File: src/rtl/linked_list_queue_mgr.sv
// linked_list_queue_mgr
//   FIFOS logical queues sharing one DEPTH-entry storage pool. Each queue is a
//   singly linked chain through the link RAM. Unused entries form a free list.
//   A hardware initialiser builds the free list after reset. Queues support a
//   single-cycle flush that splices the whole chain back onto the free list.
//
// Ports
//   clk, rst_n              clock, asynchronous active-low reset
//   push, push_fifo, d      enqueue d onto queue push_fifo
//   pop, pop_fifo           dequeue head of queue pop_fifo -> q/q_valid next cycle
//   flush, flush_fifo       drop the whole contents of queue flush_fifo
//   q, q_valid              registered pop data and strobe
//   ready                   initialisation complete
//   empty, fifo_full        per-queue flags
//   full, almost_full       pool flags derived from free_count
//   free_count              free entries, 0..DEPTH
//   count                   per-queue occupancy, queue i at [i*CW +: CW]
//   error                   sticky: a push or pop was rejected
//
// state | meaning
// INIT  | writing link[i] = i+1 to chain every entry into the free list
// RUN   | free list valid, commands accepted
module linked_list_queue_mgr #(
  parameter int WIDTH        = 8,
  parameter int DEPTH        = 32,
  parameter int FIFOS        = 8,
  parameter int MAX_PER_FIFO = DEPTH,
  parameter int AF_THRESH    = 4,
  localparam int LW = $clog2(DEPTH),
  localparam int CW = LW + 1,
  localparam int FW = $clog2(FIFOS)
) (
  input  logic                clk,
  input  logic                rst_n,
  input  logic                push,
  input  logic [FW-1:0]       push_fifo,
  input  logic [WIDTH-1:0]    d,
  input  logic                pop,
  input  logic [FW-1:0]       pop_fifo,
  input  logic                flush,
  input  logic [FW-1:0]       flush_fifo,
  output logic [WIDTH-1:0]    q,
  output logic                q_valid,
  output logic                ready,
  output logic [FIFOS-1:0]    empty,
  output logic [FIFOS-1:0]    fifo_full,
  output logic                full,
  output logic                almost_full,
  output logic [CW-1:0]       free_count,
  output logic [FIFOS*CW-1:0] count,
  output logic                error
);

  localparam logic [CW-1:0] MAX_C   = CW'(MAX_PER_FIFO);
  localparam logic [CW-1:0] AF_C    = CW'(AF_THRESH);
  localparam logic [LW-1:0] LAST_IX = LW'(DEPTH - 1);

  typedef enum logic [0:0] {INIT, RUN} state_t;

  state_t           state;
  logic [LW-1:0]    init_idx;
  logic [WIDTH-1:0] data_mem [DEPTH];
  logic [LW-1:0]    link_mem [DEPTH];
  logic [LW-1:0]    head     [FIFOS];
  logic [LW-1:0]    tail     [FIFOS];
  logic [CW-1:0]    cnt      [FIFOS];
  logic [LW-1:0]    free_head, free_tail;
  logic [CW-1:0]    free_cnt;

  logic          push_ok, pop_ok, flush_ok, same_q;
  logic [LW-1:0] push_e, pop_e;

  assign push_ok  = ready && push && !flush && (free_cnt != '0) && (cnt[push_fifo] != MAX_C);
  assign pop_ok   = ready && pop && !flush && (cnt[pop_fifo] != '0);
  assign flush_ok = ready && flush && (cnt[flush_fifo] != '0);
  assign same_q   = (push_fifo == pop_fifo);
  assign push_e   = free_head;
  assign pop_e    = head[pop_fifo];

  always_ff @(posedge clk) begin
    if (push_ok) data_mem[push_e] <= d;
  end

  // When the free list is empty free_tail is stale and may name a live entry,
  // so appends to the free list only write a link when the list is non-empty.
  always_ff @(posedge clk) begin
    if (state == INIT) begin
      link_mem[init_idx] <= init_idx + 1'b1;
    end else begin
      if (flush_ok && free_cnt != '0) link_mem[free_tail] <= head[flush_fifo];
      if (push_ok && cnt[push_fifo] != '0) link_mem[tail[push_fifo]] <= push_e;
      if (pop_ok && free_cnt != '0) link_mem[free_tail] <= pop_e;
    end
  end

  always_ff @(posedge clk or negedge rst_n) begin
    if (!rst_n) begin
      state     <= INIT;
      init_idx  <= '0;
      ready     <= 1'b0;
      free_head <= '0;
      free_tail <= '0;
      free_cnt  <= '0;
      q         <= '0;
      q_valid   <= 1'b0;
      error     <= 1'b0;
      for (int i = 0; i < FIFOS; i++) begin
        head[i] <= '0;
        tail[i] <= '0;
        cnt[i]  <= '0;
      end
    end else begin
      case (state)
        INIT: begin
          init_idx <= init_idx + 1'b1;
          if (init_idx == LAST_IX) begin
            free_head <= '0;
            free_tail <= LAST_IX;
            free_cnt  <= CW'(DEPTH);
            ready     <= 1'b1;
            state     <= RUN;
          end
        end
        RUN: begin
          q_valid <= pop_ok;
          if (pop_ok) q <= data_mem[pop_e];
          if ((push && !push_ok) || (pop && !pop_ok)) error <= 1'b1;

          if (flush_ok) begin
            if (free_cnt == '0) free_head <= head[flush_fifo];
            free_tail           <= tail[flush_fifo];
            free_cnt            <= free_cnt + cnt[flush_fifo];
            cnt[flush_fifo]     <= '0;
          end else begin
            // With one free entry left, a simultaneous push consumes it and the
            // popped entry becomes the only free entry.
            if (push_ok)
              free_head <= (pop_ok && free_cnt == CW'(1)) ? pop_e : link_mem[free_head];
            else if (pop_ok && free_cnt == '0)
              free_head <= pop_e;
            if (pop_ok) free_tail <= pop_e;
            if (push_ok && !pop_ok) free_cnt <= free_cnt - CW'(1);
            if (pop_ok && !push_ok) free_cnt <= free_cnt + CW'(1);

            if (pop_ok) begin
              head[pop_fifo] <= link_mem[pop_e];
              cnt[pop_fifo]  <= cnt[pop_fifo] - CW'(1);
            end
            if (push_ok) begin
              // A queue drained by the same-cycle pop restarts at the new entry.
              if (cnt[push_fifo] == '0 || (pop_ok && same_q && cnt[push_fifo] == CW'(1)))
                head[push_fifo] <= push_e;
              tail[push_fifo] <= push_e;
              cnt[push_fifo]  <= (pop_ok && same_q) ? cnt[push_fifo] : cnt[push_fifo] + CW'(1);
            end
          end
        end
        default: state <= INIT;
      endcase
    end
  end

  always_comb begin
    empty     = '0;
    fifo_full = '0;
    count     = '0;
    for (int i = 0; i < FIFOS; i++) begin
      empty[i]            = (cnt[i] == '0);
      fifo_full[i]        = (cnt[i] == MAX_C);
      count[i*CW +: CW]   = cnt[i];
    end
  end

  assign free_count  = free_cnt;
  assign full        = (free_cnt == '0);
  assign almost_full = (free_cnt <= AF_C);

endmodule
File: config.mk
export PLATFORM = ihp-sg13g2
export DESIGN_NAME = linked_list_queue_mgr
export DESIGN_NICKNAME = d
export VERILOG_FILES = /design/src/rtl/linked_list_queue_mgr.sv
export SDC_FILE = /design/constraint.sdc
export NUM_CORES = 1
export LEC_CHECK = 0
export ABC_AREA = 1
export BUFFER_PORTS_ARGS = -buffer_cell sg13g2_buf_2
export CELL_PAD_IN_SITES_DETAIL_PLACEMENT = 0
export CELL_PAD_IN_SITES_GLOBAL_PLACEMENT = 1
export CORE_MARGIN = 20
export CORE_UTILIZATION = 49
export DETAILED_ROUTE_END_ITERATION = 8
export GPL_TIMING_DRIVEN = 0
export PLACE_DENSITY_LB_ADDON = 0.2
export RECOVER_POWER = 100
export SYNTH_ARGS = -nofsm -noshare
export SYNTH_HDL_FRONTEND = slang
export SYNTH_SLANG_ARGS = --single-unit
File: constraint.sdc
create_clock -name clk -period 2.29 [get_ports clk]
set_input_delay 0.1145 -clock clk [delete_from_list [all_inputs] [get_ports clk]]
set_output_delay 0.1145 -clock clk [all_outputs]
set_load 0.005 [all_outputs]
==> results_dict.tcl, run 1 <==
set metrics [dict create \
    crit_arrival_ns 2.66 \
    syn_area_um2 68730 \
    endpoint "link_mem[16][2]" \
    slew_viol_final 0 \
    grt_pass1_wl_um 314400 \
    ios 105 \
    cts_sinks 577 \
    grt_max_degree 17 \
    cp_num_cells 28 \
    postLayoutCellArea_um2 86230 \
    detail_route.first_pass.iterations 5 \
    gp_congestion 0.5840 \
    setup_viol 83 \
    post-route-util 0.6226 \
    die_area_um2 171800 \
    htree_num_levels 4 \
    cts_tree "done" \
    place_inst 6064 \
    yosysWarnings 1 \
    synthCells 5191 \
    clk_latency_ns 0.37 \
    viasPerCell 6.531 \
    dr_wl_metal3_um 101400 \
    slowest_delay_ns 0.21 \
    routedWlPerCell_um 35.34 \
    crit_buf_inv 12 \
    metal4_length_um 23560 \
    crit_required_ns 2.54 \
    skew_ns 0.04454 \
    fillers 7553 \
    globalRoute.totalOverflow 0 \
    hold-worst-slack_ns 0.08382 \
    path_max_fanout 8 \
    nNetsFinal 6408 \
    reg2reg_slack_ns -0.11 \
    drt.antenna.violating_nets 0 \
    max_cap_violations 0 \
    crit_path_end_kind "flop" \
    antennaDiodeCount 0 \
    cts-root-buf "buf_16" \
    area_growth_pct 25.47 \
    dr.first_iter.drc_count 3947 \
    wirelength_metal2_um 98230 \
    hold_depth 3 \
    row_count 98 \
    cts_made_buffers 90 \
    dpl.hpwl_um 175600 \
    p_leak_nw 3822 \
    num_vias 41750 \
    fp.dieH_um 414.5 \
    post-route-period-util 1.055 \
    metal2_usage 0.3729 \
    rsz0062_at_grt "true" \
    finalNonFillerCells 6393 \
    grt_pass1_vias 38500 \
    core_um2 138500 \
    clk_path_buf_depth 3 \
    synth_seq_area_share 0.4113 \
    portBuffers 96 \
    fanout_violations 1 \
    drt-total-wl_um 225900 \
    violations "fanout limit, setup timing" \
    syn_area_per_cell_um2 13.24 \
    final_hold_viol_count 0 \
    drc 0 \
    min_path_type "primary input to flop" \
    fmax_mhz 413.9 \
    worst_r2r_startpoint "count[7]" \
    critPathKind "primary input to flop" \
    metal3_usage 0.2695 \
    synth-seq-cells 577 \
    slowest_stage "nand3_1" \
    cpMostUsedCell "buf_8" \
    status "finished with violations" \
    synth_cell_type_count 36 \
    gr-max-usage-layer "Metal2" \
    rr_endpoint "link_mem[16][2]" \
    worstMarginPinSlew_ns 0.4435 \
    antenna_found_initial 0 \
    timing.final.ws_setup_ns -0.1258 \
    tap_cells 0 \
    ir_drop_uv 13500 \
    cpLargestDelayFamily "simple AND/OR/NAND/NOR gates" \
    relSlewSlack 0.8231 \
    path_clk_slew_ns 0.03 \
    period_minus_slack_ns 2.416 \
    r2r_cells 23 \
    worstSetupStartpoint "pop_fifo[2]" \
    dpl-instance-area_um2 75240 \
    grt_util_metal4 0.01936 \
    grtUsageTotal 0.1636 \
    drive_gt1_frac 0.2238 \
    floorplan.initialDensity 0.4962 \
    powerDensity_nw_per_um2 487.3 \
    die_x_um 414.5 \
    startpoint_type "primary input" \
]
worst min-delay path: stages:
cell,delay [ns]
buf_2,0.07
a22oi_1,0.12
o21ai_1,0.07
routing by layer:
layer / part of all wire / vias up
Metal1: - / 19520
Metal4: 0.10 / 204
Metal2: 0.43 / 19380
Metal3: 0.45 / 2647
Metal5: 0.012 / -
synth_stat cells (all sizes together):
cell,n,area share
nand4,21,0.0033
and4,1,0.00021
a21o,10,0.0018
buf,559,0.084
nand3,628,0.083
nand3b,2,0.00037
and2,19,0.0025
inv,354,0.030
nand2,1534,0.18
nor2b,41,0.0060
o21ai,539,0.071
nor2,159,0.018
nand2b,109,0.014
nor3,35,0.0050
a22oi,200,0.032
or3,1,0.00018
a221oi,15,0.0032
tiehi,1,0.00011
dfrbpq,577,0.41
xnor2,22,0.0046
nor4,29,0.0046
a21oi,325,0.043
or2,1,0.00013
xor2,5,0.0011
and3,4,0.00074
through the flow:
stage / setup WS (ns) / power, mW / setup TNS, ns
finish: -0.1258 / 42.02 / -3.802
global route: -0.2383 / 43.46 / -25.51
CTS: -0.1064 / 40.73 / -6.785
detailed placement: -2.119 / 30.27 / -459.53
global placement: -0.6445 / 29.53 / -92.98
floorplan: 0.2753 / 25.17 / 0
cell type report:
cell class / instances / area (um^2) / share of cell area
Clock buffer: 98 / 4445 / 0.05155
Inverter: 354 / 2143 / 0.02485
Tie cell: 416 / 3019 / 0.03501
Multi-Input combinational cell: 3700 / 33230 / 0.3853
Buffer: 475 / 5991 / 0.06948
Clock inverter: 1 / 5.443 / 0.00006312
Timing Repair Buffer: 772 / 9057 / 0.1050
Sequential cell: 577 / 28340 / 0.3287
power by group:
part	internal, mW	switching (mW)
clock	6.21	3.29
sequential	17.2	1.58
combinational	5.32	8.37
registers in the layout (all words and copies together), names as in the netlist:
register and count:
init_idx 5, data_mem 256, count 48, head 40, q_valid 1, ready 1, free_head 5, free_count 6
tail 40, free_tail 5, q 8, error 1, link_mem 160, state 1
how the worst min path moves through the flow:
stage           from         endpoint  slack [ns]
2_1_floorplan  rst_n         count[0]        0.21
3_3_place_gp   error            error        0.27
3_5_place_dp   error            error        0.28
4_1_cts         d[1]  data_mem[30][1]       0.003
5_1_grt          pop            error        0.09
6_report         pop            error        0.08
cells in the final DEF, fill, tap and decap left out, types with 15 or more instances in the layout:
master and count:
a221oi_1 15, nor2_2 40, dfrbpq_2 43, and2_1 18, inv_4 21, inv_1 296
buf_8 157, buf_1 528, a21oi_1 315, nand3_1 628, dfrbpq_1 534, nor3_1 27
o21ai_1 539, nor2_1 119, a22oi_1 200, tiehi 416, nand2b_1 109, nand2_1 1099
xnor2_1 22, nor2b_1 22, inv_2 35, nor4_1 22, buf_4 173, nand2_2 435
buf_2 342, nor2b_2 19, nand4_1 21, buf_16 137
kinds of logic (layout without fill, tap and decap cells):
family | count (synthesis) | count (layout) | synth area share
other cells | 1 | 416 | 0.0001056
simple gates | 2584 | 2584 | 0.3181
compound gates | 1089 | 1089 | 0.1507
xor+xnor | 27 | 27 | 0.005703
flops | 577 | 577 | 0.4113
buf+inv | 913 | 1700 | 0.1141
repair_timing:
item                                   4_1_cts  5_1_grt
endpoints found under the hold margin        1       10
cloned                                       0        0
setup buffers                              138      176
setup endpoints to repair                  566      493
hold buffers                                 1        7
gates resized for setup                    515      386
pin swaps                                  117      151
No activity file was read; power rests on OpenSTA's default activity.
==> inputs of run 2 (changes only) <==
- CELL_PAD_IN_SITES_DETAIL_PLACEMENT: 0 -> 1
- clock period: 2.29 -> 2.24 ns (I/O delays scaled with it)
==> run 2 against run 1 <==
The flow still finishes with violations (fanout limit, setup timing). Critical path depth shrank 3. Sequential power grew 3%. Worst hold slack gained 0.0030 ns. Clock power grew 3.6%. Critical path type unchanged. Critical endpoint is now link_mem[12][1].
==> results_dict.tcl, run 2 (same netlist as run 1, synthesis figures left out) <==
set metrics [dict create \
    clk_latency_ns 0.36 \
    tap_cells 0 \
    crit_arrival_ns 2.74 \
    max_cap_violations 0 \
    post-route-period-util 1.118 \
    startpoint_type "primary input" \
    critPathKind "primary input to flop" \
    p_leak_nw 3126 \
    layout_commonest_cell "nand2_1" \
    mostFrequentLayoutCells "nand2_1 (1,069), nand3_1 (628), o21ai_1 (539), dfrbpq_1 (533), buf_1 (494)" \
    core_um2 138500 \
    min_path_type "primary input to flop" \
    worst_r2r_startpoint "count[26]" \
    path_clk_slew_ns 0.03 \
    ir_drop_uv 23340 \
    antennaDiodeCount 0 \
    r2r_cells 21 \
    fmax_mhz 399.4 \
    postLayoutCellArea_um2 87200 \
    nNetsFinal 6419 \
    timing.final.ws_setup_ns -0.2637 \
    fillers 9557 \
    grt_pass1_vias 40850 \
    row_count 98 \
    rsz0062_at_grt "true" \
    holdPathEnd "error" \
    hold_depth 3 \
    fanout_violations 1 \
    grt_max_degree 17 \
    drc 0 \
    htree_num_levels 4 \
    portBuffers 96 \
    slew_viol_final 0 \
    routedWlPerCell_um 40.65 \
    slowest_delay_ns 0.20 \
    status "finished with violations" \
    floorplan.initialDensity 0.4962 \
    finalSetupTns_ns -30.22 \
    setup_viol 217 \
    cts_tree "done" \
    dr.first_iter.drc_count 4705 \
    reg2reg_slack_ns -0.26 \
    viasPerCell 6.949 \
    final_hold_viol_count 0 \
    die_area_um2 171800 \
    dpl.hpwl_um 187200 \
    crit_path_end_kind "flop" \
    skew_ns 0.01951 \
    grtUsageTotal 0.1785 \
    crit_required_ns 2.47 \
    grt_pass1_wl_um 343700 \
    cts_made_buffers 90 \
    cts-root-buf "buf_16" \
    fp.dieH_um 414.5 \
    top_register "data_mem" \
    area_growth_pct 26.88 \
    ios 105 \
    cpMostUsedCell "nand2_2" \
    drt-total-wl_um 260400 \
    detail_route.first_pass.iterations 5 \
    powerDensity_nw_per_um2 506.9 \
    path_max_fanout 8 \
    gp_congestion 0.5840 \
    largest_reg_flops 256 \
    clk_path_buf_depth 3 \
    antenna_found_initial 0 \
    die_x_um 414.5 \
    globalRoute.totalOverflow 0 \
    num_vias 44500 \
    worstMarginPinSlew_ns 0.4632 \
    dpl-instance-area_um2 75240 \
    hold_start "pop" \
    period_minus_slack_ns 2.504 \
    cts_sinks 577 \
    relSlewSlack 0.8153 \
    rr_endpoint "link_mem[11][2]" \
    slowest_stage "nand2_2" \
    place_ws_ns -2.181 \
    drt.antenna.violating_nets 0 \
    drive_gt1_frac 0.2403 \
    violations "fanout limit, setup timing" \
]
==> run 2: area by class of cell <==
cell class | count | area [um^2] | share of cell area
tie | 416 | 3019 | 0.03462
sequential | 577 | 28350 | 0.3251
inverter | 354 | 2161 | 0.02478
clock buffer | 98 | 4445 | 0.05098
clock inverter | 1 | 5.443 | 0.00006242
buffer | 483 | 6461 | 0.07410
timing repair buffer | 775 | 9339 | 0.1071
multi-input combinational | 3700 | 33420 | 0.3833
==> run 2: timing repair <==
action | in CTS | in global routing
setup endpoints to repair | 569 | 505
gates resized for setup | 609 | 455
hold buffers | 0 | 6
pin swaps | 136 | 163
setup buffers | 156 | 171
endpoints found under the hold margin | 0 | 9
gates cloned | 0 | 0
==> run 2: routing by layer <==
| metal | GRT usage | wire, um |
|---|---|---|
| Metal2 | 0.4161 | 116700 |
| Metal3 | 0.2759 | 107600 |
| Metal4 | 0.03237 | 32720 |
| Metal5 | 0.005803 | 3351 |
==> run 2: where the power goes <==
part	switching [mW]	internal [mW]
logic	9.33	5.70
clock network	3.48	6.35
registers	1.71	17.6
total	14.5	29.7
==> run 2: stage by stage <==
stage	power (mW)	utilization	cells	hold WS, ns
after floorplan	25.73	-	5606	0.2090
after global placement	30.19	0.5242	5702	0.2681
after detailed placement	31.20	0.5432	6064	0.2798
after CTS	42.08	0.6041	6266	0.005519
after global routing	45.45	0.6295	6404	0.05222
final	44.20	0.6295	6404	0.08681
==> run 2: worst max-delay path by stage <==
stage | to | slack (ns) | start
floorplan | link_mem[22][0] | 0.23 | pop_fifo[0]
global route | link_mem[30][1] | -0.33 | count[26]
finish | link_mem[12][1] | -0.26 | push_fifo[1]
detailed placement | q[7] | -2.18 | pop_fifo[0]
CTS | link_mem[16][1] | -0.20 | count[24]
global placement | q[7] | -0.69 | pop_fifo[0]
==> run 2: worst max-delay path: cells and delay by family <==
family,cells,cell delay [ns]
simple gates,14,1.32
buf+inv,10,1.11
xor+xnor,1,0.19
==> inputs of run 3 (changes only) <==
- CORE_UTILIZATION: 49 -> 45
- clock period: 2.24 -> 2.25 ns (I/O delays scaled with it)
==> run 3 against run 2 <==
The run still ends with fanout limit, setup timing unresolved. Sequential share of layout area hardly changed. Clock skew is 0.033 ns higher. Final area hardly changed. Largest cell class unchanged.
==> results_dict.tcl, run 3 (same netlist as run 1, synthesis figures left out) <==
set metrics [dict create \
    period_minus_slack_ns 2.545 \
    drive_gt1_frac 0.2410 \
    path_max_fanout 8 \
    finalNonFillerCells 6391 \
    post-route-period-util 1.131 \
    relSlewSlack 0.7983 \
    antennaDiodeCount 0 \
    seq_area_um2 28330 \
    min_path_type "primary input to flop" \
    ir_drop_uv 27520 \
    dpl.hpwl_um 189700 \
    mostFrequentLayoutCells "nand2_1 (1,064), nand3_1 (628), dfrbpq_1 (542), o21ai_1 (539), buf_1 (477)" \
    place_inst 6066 \
    dr.first_iter.drc_count 3661 \
    globalRoute.totalOverflow 0 \
    largest_reg_flops 256 \
    crit_arrival_ns 2.80 \
    worstMarginPinSlew_ns 0.5057 \
    slowest_delay_ns 0.24 \
    hold_start "pop" \
    powerDensity_nw_per_um2 502.1 \
    crit_buf_inv 12 \
    cts_sinks 577 \
    layout_commonest_cell "nand2_1" \
    die_area_um2 185600 \
    violations "fanout limit, setup timing" \
    status "finished with violations" \
    fillers 10470 \
    grt_max_degree 17 \
    antenna_found_initial 0 \
    dpl-instance-area_um2 75250 \
    grt_pass1_vias 40500 \
    slowest_stage "buf_1" \
    timing.final.ws_setup_ns -0.2949 \
    drc 0 \
    grt_pass1_wl_um 343400 \
    tap_cells 0 \
    grtUsageTotal 0.1654 \
    setup_viol 394 \
    holdPathEnd "error" \
    cts-root-buf "buf_16" \
    path_clk_slew_ns 0.03 \
    startpoint_type "primary input" \
    postLayoutCellArea_um2 87190 \
    ios 105 \
    routedWlPerCell_um 39.10 \
    critPathKind "primary input to flop" \
    slew_viol_final 0 \
    portBuffers 96 \
    cpLargestDelayFamily "buffers and inverters" \
    rr_endpoint "link_mem[19][1]" \
    die_x_um 430.8 \
    cts_tree "done" \
    crit_path_end_kind "flop" \
    num_vias 42500 \
    multi_input_area_um2 33460 \
    metal4_length_um 26810 \
    p_leak_nw 3902 \
    gp_congestion 0.5518 \
    dr_wl_metal3_um 108500 \
    fp.dieH_um 430.8 \
    reg2reg_slack_ns -0.26 \
    wirelength_metal2_um 113300 \
    skew_ns 0.05279 \
    crit_required_ns 2.51 \
    rsz0062_at_grt "true" \
    htree_num_levels 4 \
    area_growth_pct 26.87 \
    clk_latency_ns 0.37 \
    drt-total-wl_um 249900 \
    cpMostUsedCell "nand2_1" \
    clk_path_buf_depth 3 \
    detail_route.first_pass.iterations 5 \
    highest_layer "Metal5" \
    power.total_mw 43.78 \
    floorplan.initialDensity 0.4568 \
    fmax_mhz 392.9 \
    final_hold_viol_count 0 \
    row_count 102 \
    core_um2 150500 \
    max_cap_violations 0 \
    cts_made_buffers 90 \
    drt.antenna.violating_nets 0 \
    hold_depth 3 \
    viasPerCell 6.650 \
    post-route-util 0.5795 \
    top_register "data_mem" \
    r2r_cells 22 \
    fanout_violations 1 \
    finalSetupTns_ns -34.20 \
    worst_r2r_startpoint "count[28]" \
    nNetsFinal 6406 \
]
-- run 3: stage by stage --
step | hold slack (ns) | worst slack (ns)
after CTS | 0.001967 | -0.1656
after global routing | 0.06889 | -0.3345
after global placement | 0.2686 | -0.5745
after detailed placement | 0.2792 | -1.969
final | 0.06907 | -0.2949
after floorplan | 0.2095 | 0.2373
-- run 3: worst register-to-register path, stage by stage, from the launching register on --
cell      delay (ns)
dfrbpq_1        0.22
buf_1           0.19
a22oi_1         0.12
nand4_1         0.06
buf_1           0.15
nor2_1          0.07
nand3_1         0.11
nand2_2         0.11
buf_8           0.11
nor3_2          0.12
nand3_1         0.14
buf_4           0.13
buf_1           0.08
nor2b_2         0.18
buf_8           0.15
buf_1           0.08
nand2_2         0.06
buf_8           0.09
buf_1           0.09
nand2_1         0.05
nand2_1         0.05
nand2_1         0.05
nand2_1         0.04
-- run 3: per-layer routing --
layer / global-route usage / vias to the layer above
Metal5: 0.0005493 / -
Metal4: 0.02343 / 134
Metal1: - / 19510
Metal3: 0.2662 / 2641
Metal2: 0.3842 / 20220
-- run 3: power by group --
part	internal [mW]	switching, mW
registers	17.5	1.65
clock network	6.33	3.45
logic	5.63	9.18
total	29.5	14.3
-- run 3: how the worst max path moves through the flow --
stage / start / to / slack (ns) / cells past startpoint
2_1_floorplan: pop_fifo[0] / link_mem[22][0] / 0.24 / 26
3_3_place_gp: pop_fifo[0] / q[0] / -0.57 / 15
3_5_place_dp: pop_fifo[0] / q[4] / -1.97 / 28
4_1_cts: count[36] / link_mem[0][0] / -0.17 / 25
5_1_grt: count[2] / link_mem[4][4] / -0.33 / 22
6_report: push_fifo[1] / link_mem[19][1] / -0.29 / 28
-- run 3: area by class of cell --
cell class | instances | area share
clock inverter | 1 | 0.00006243
multi-input combinational | 3700 | 0.3838
timing repair buffer | 753 | 0.1043
inverter | 354 | 0.02524
clock buffer | 98 | 0.05098
sequential | 577 | 0.3249
buffer | 492 | 0.07612
tie | 416 | 0.03463
-- run 3: what timing repair did --
action	CTS	global route
pin swaps	128	142
cloned	0	0
gates resized for setup	562	510
setup buffers	133	164
hold endpoints to repair	3	6
endpoints found under the setup margin	569	496
hold buffers	3	5
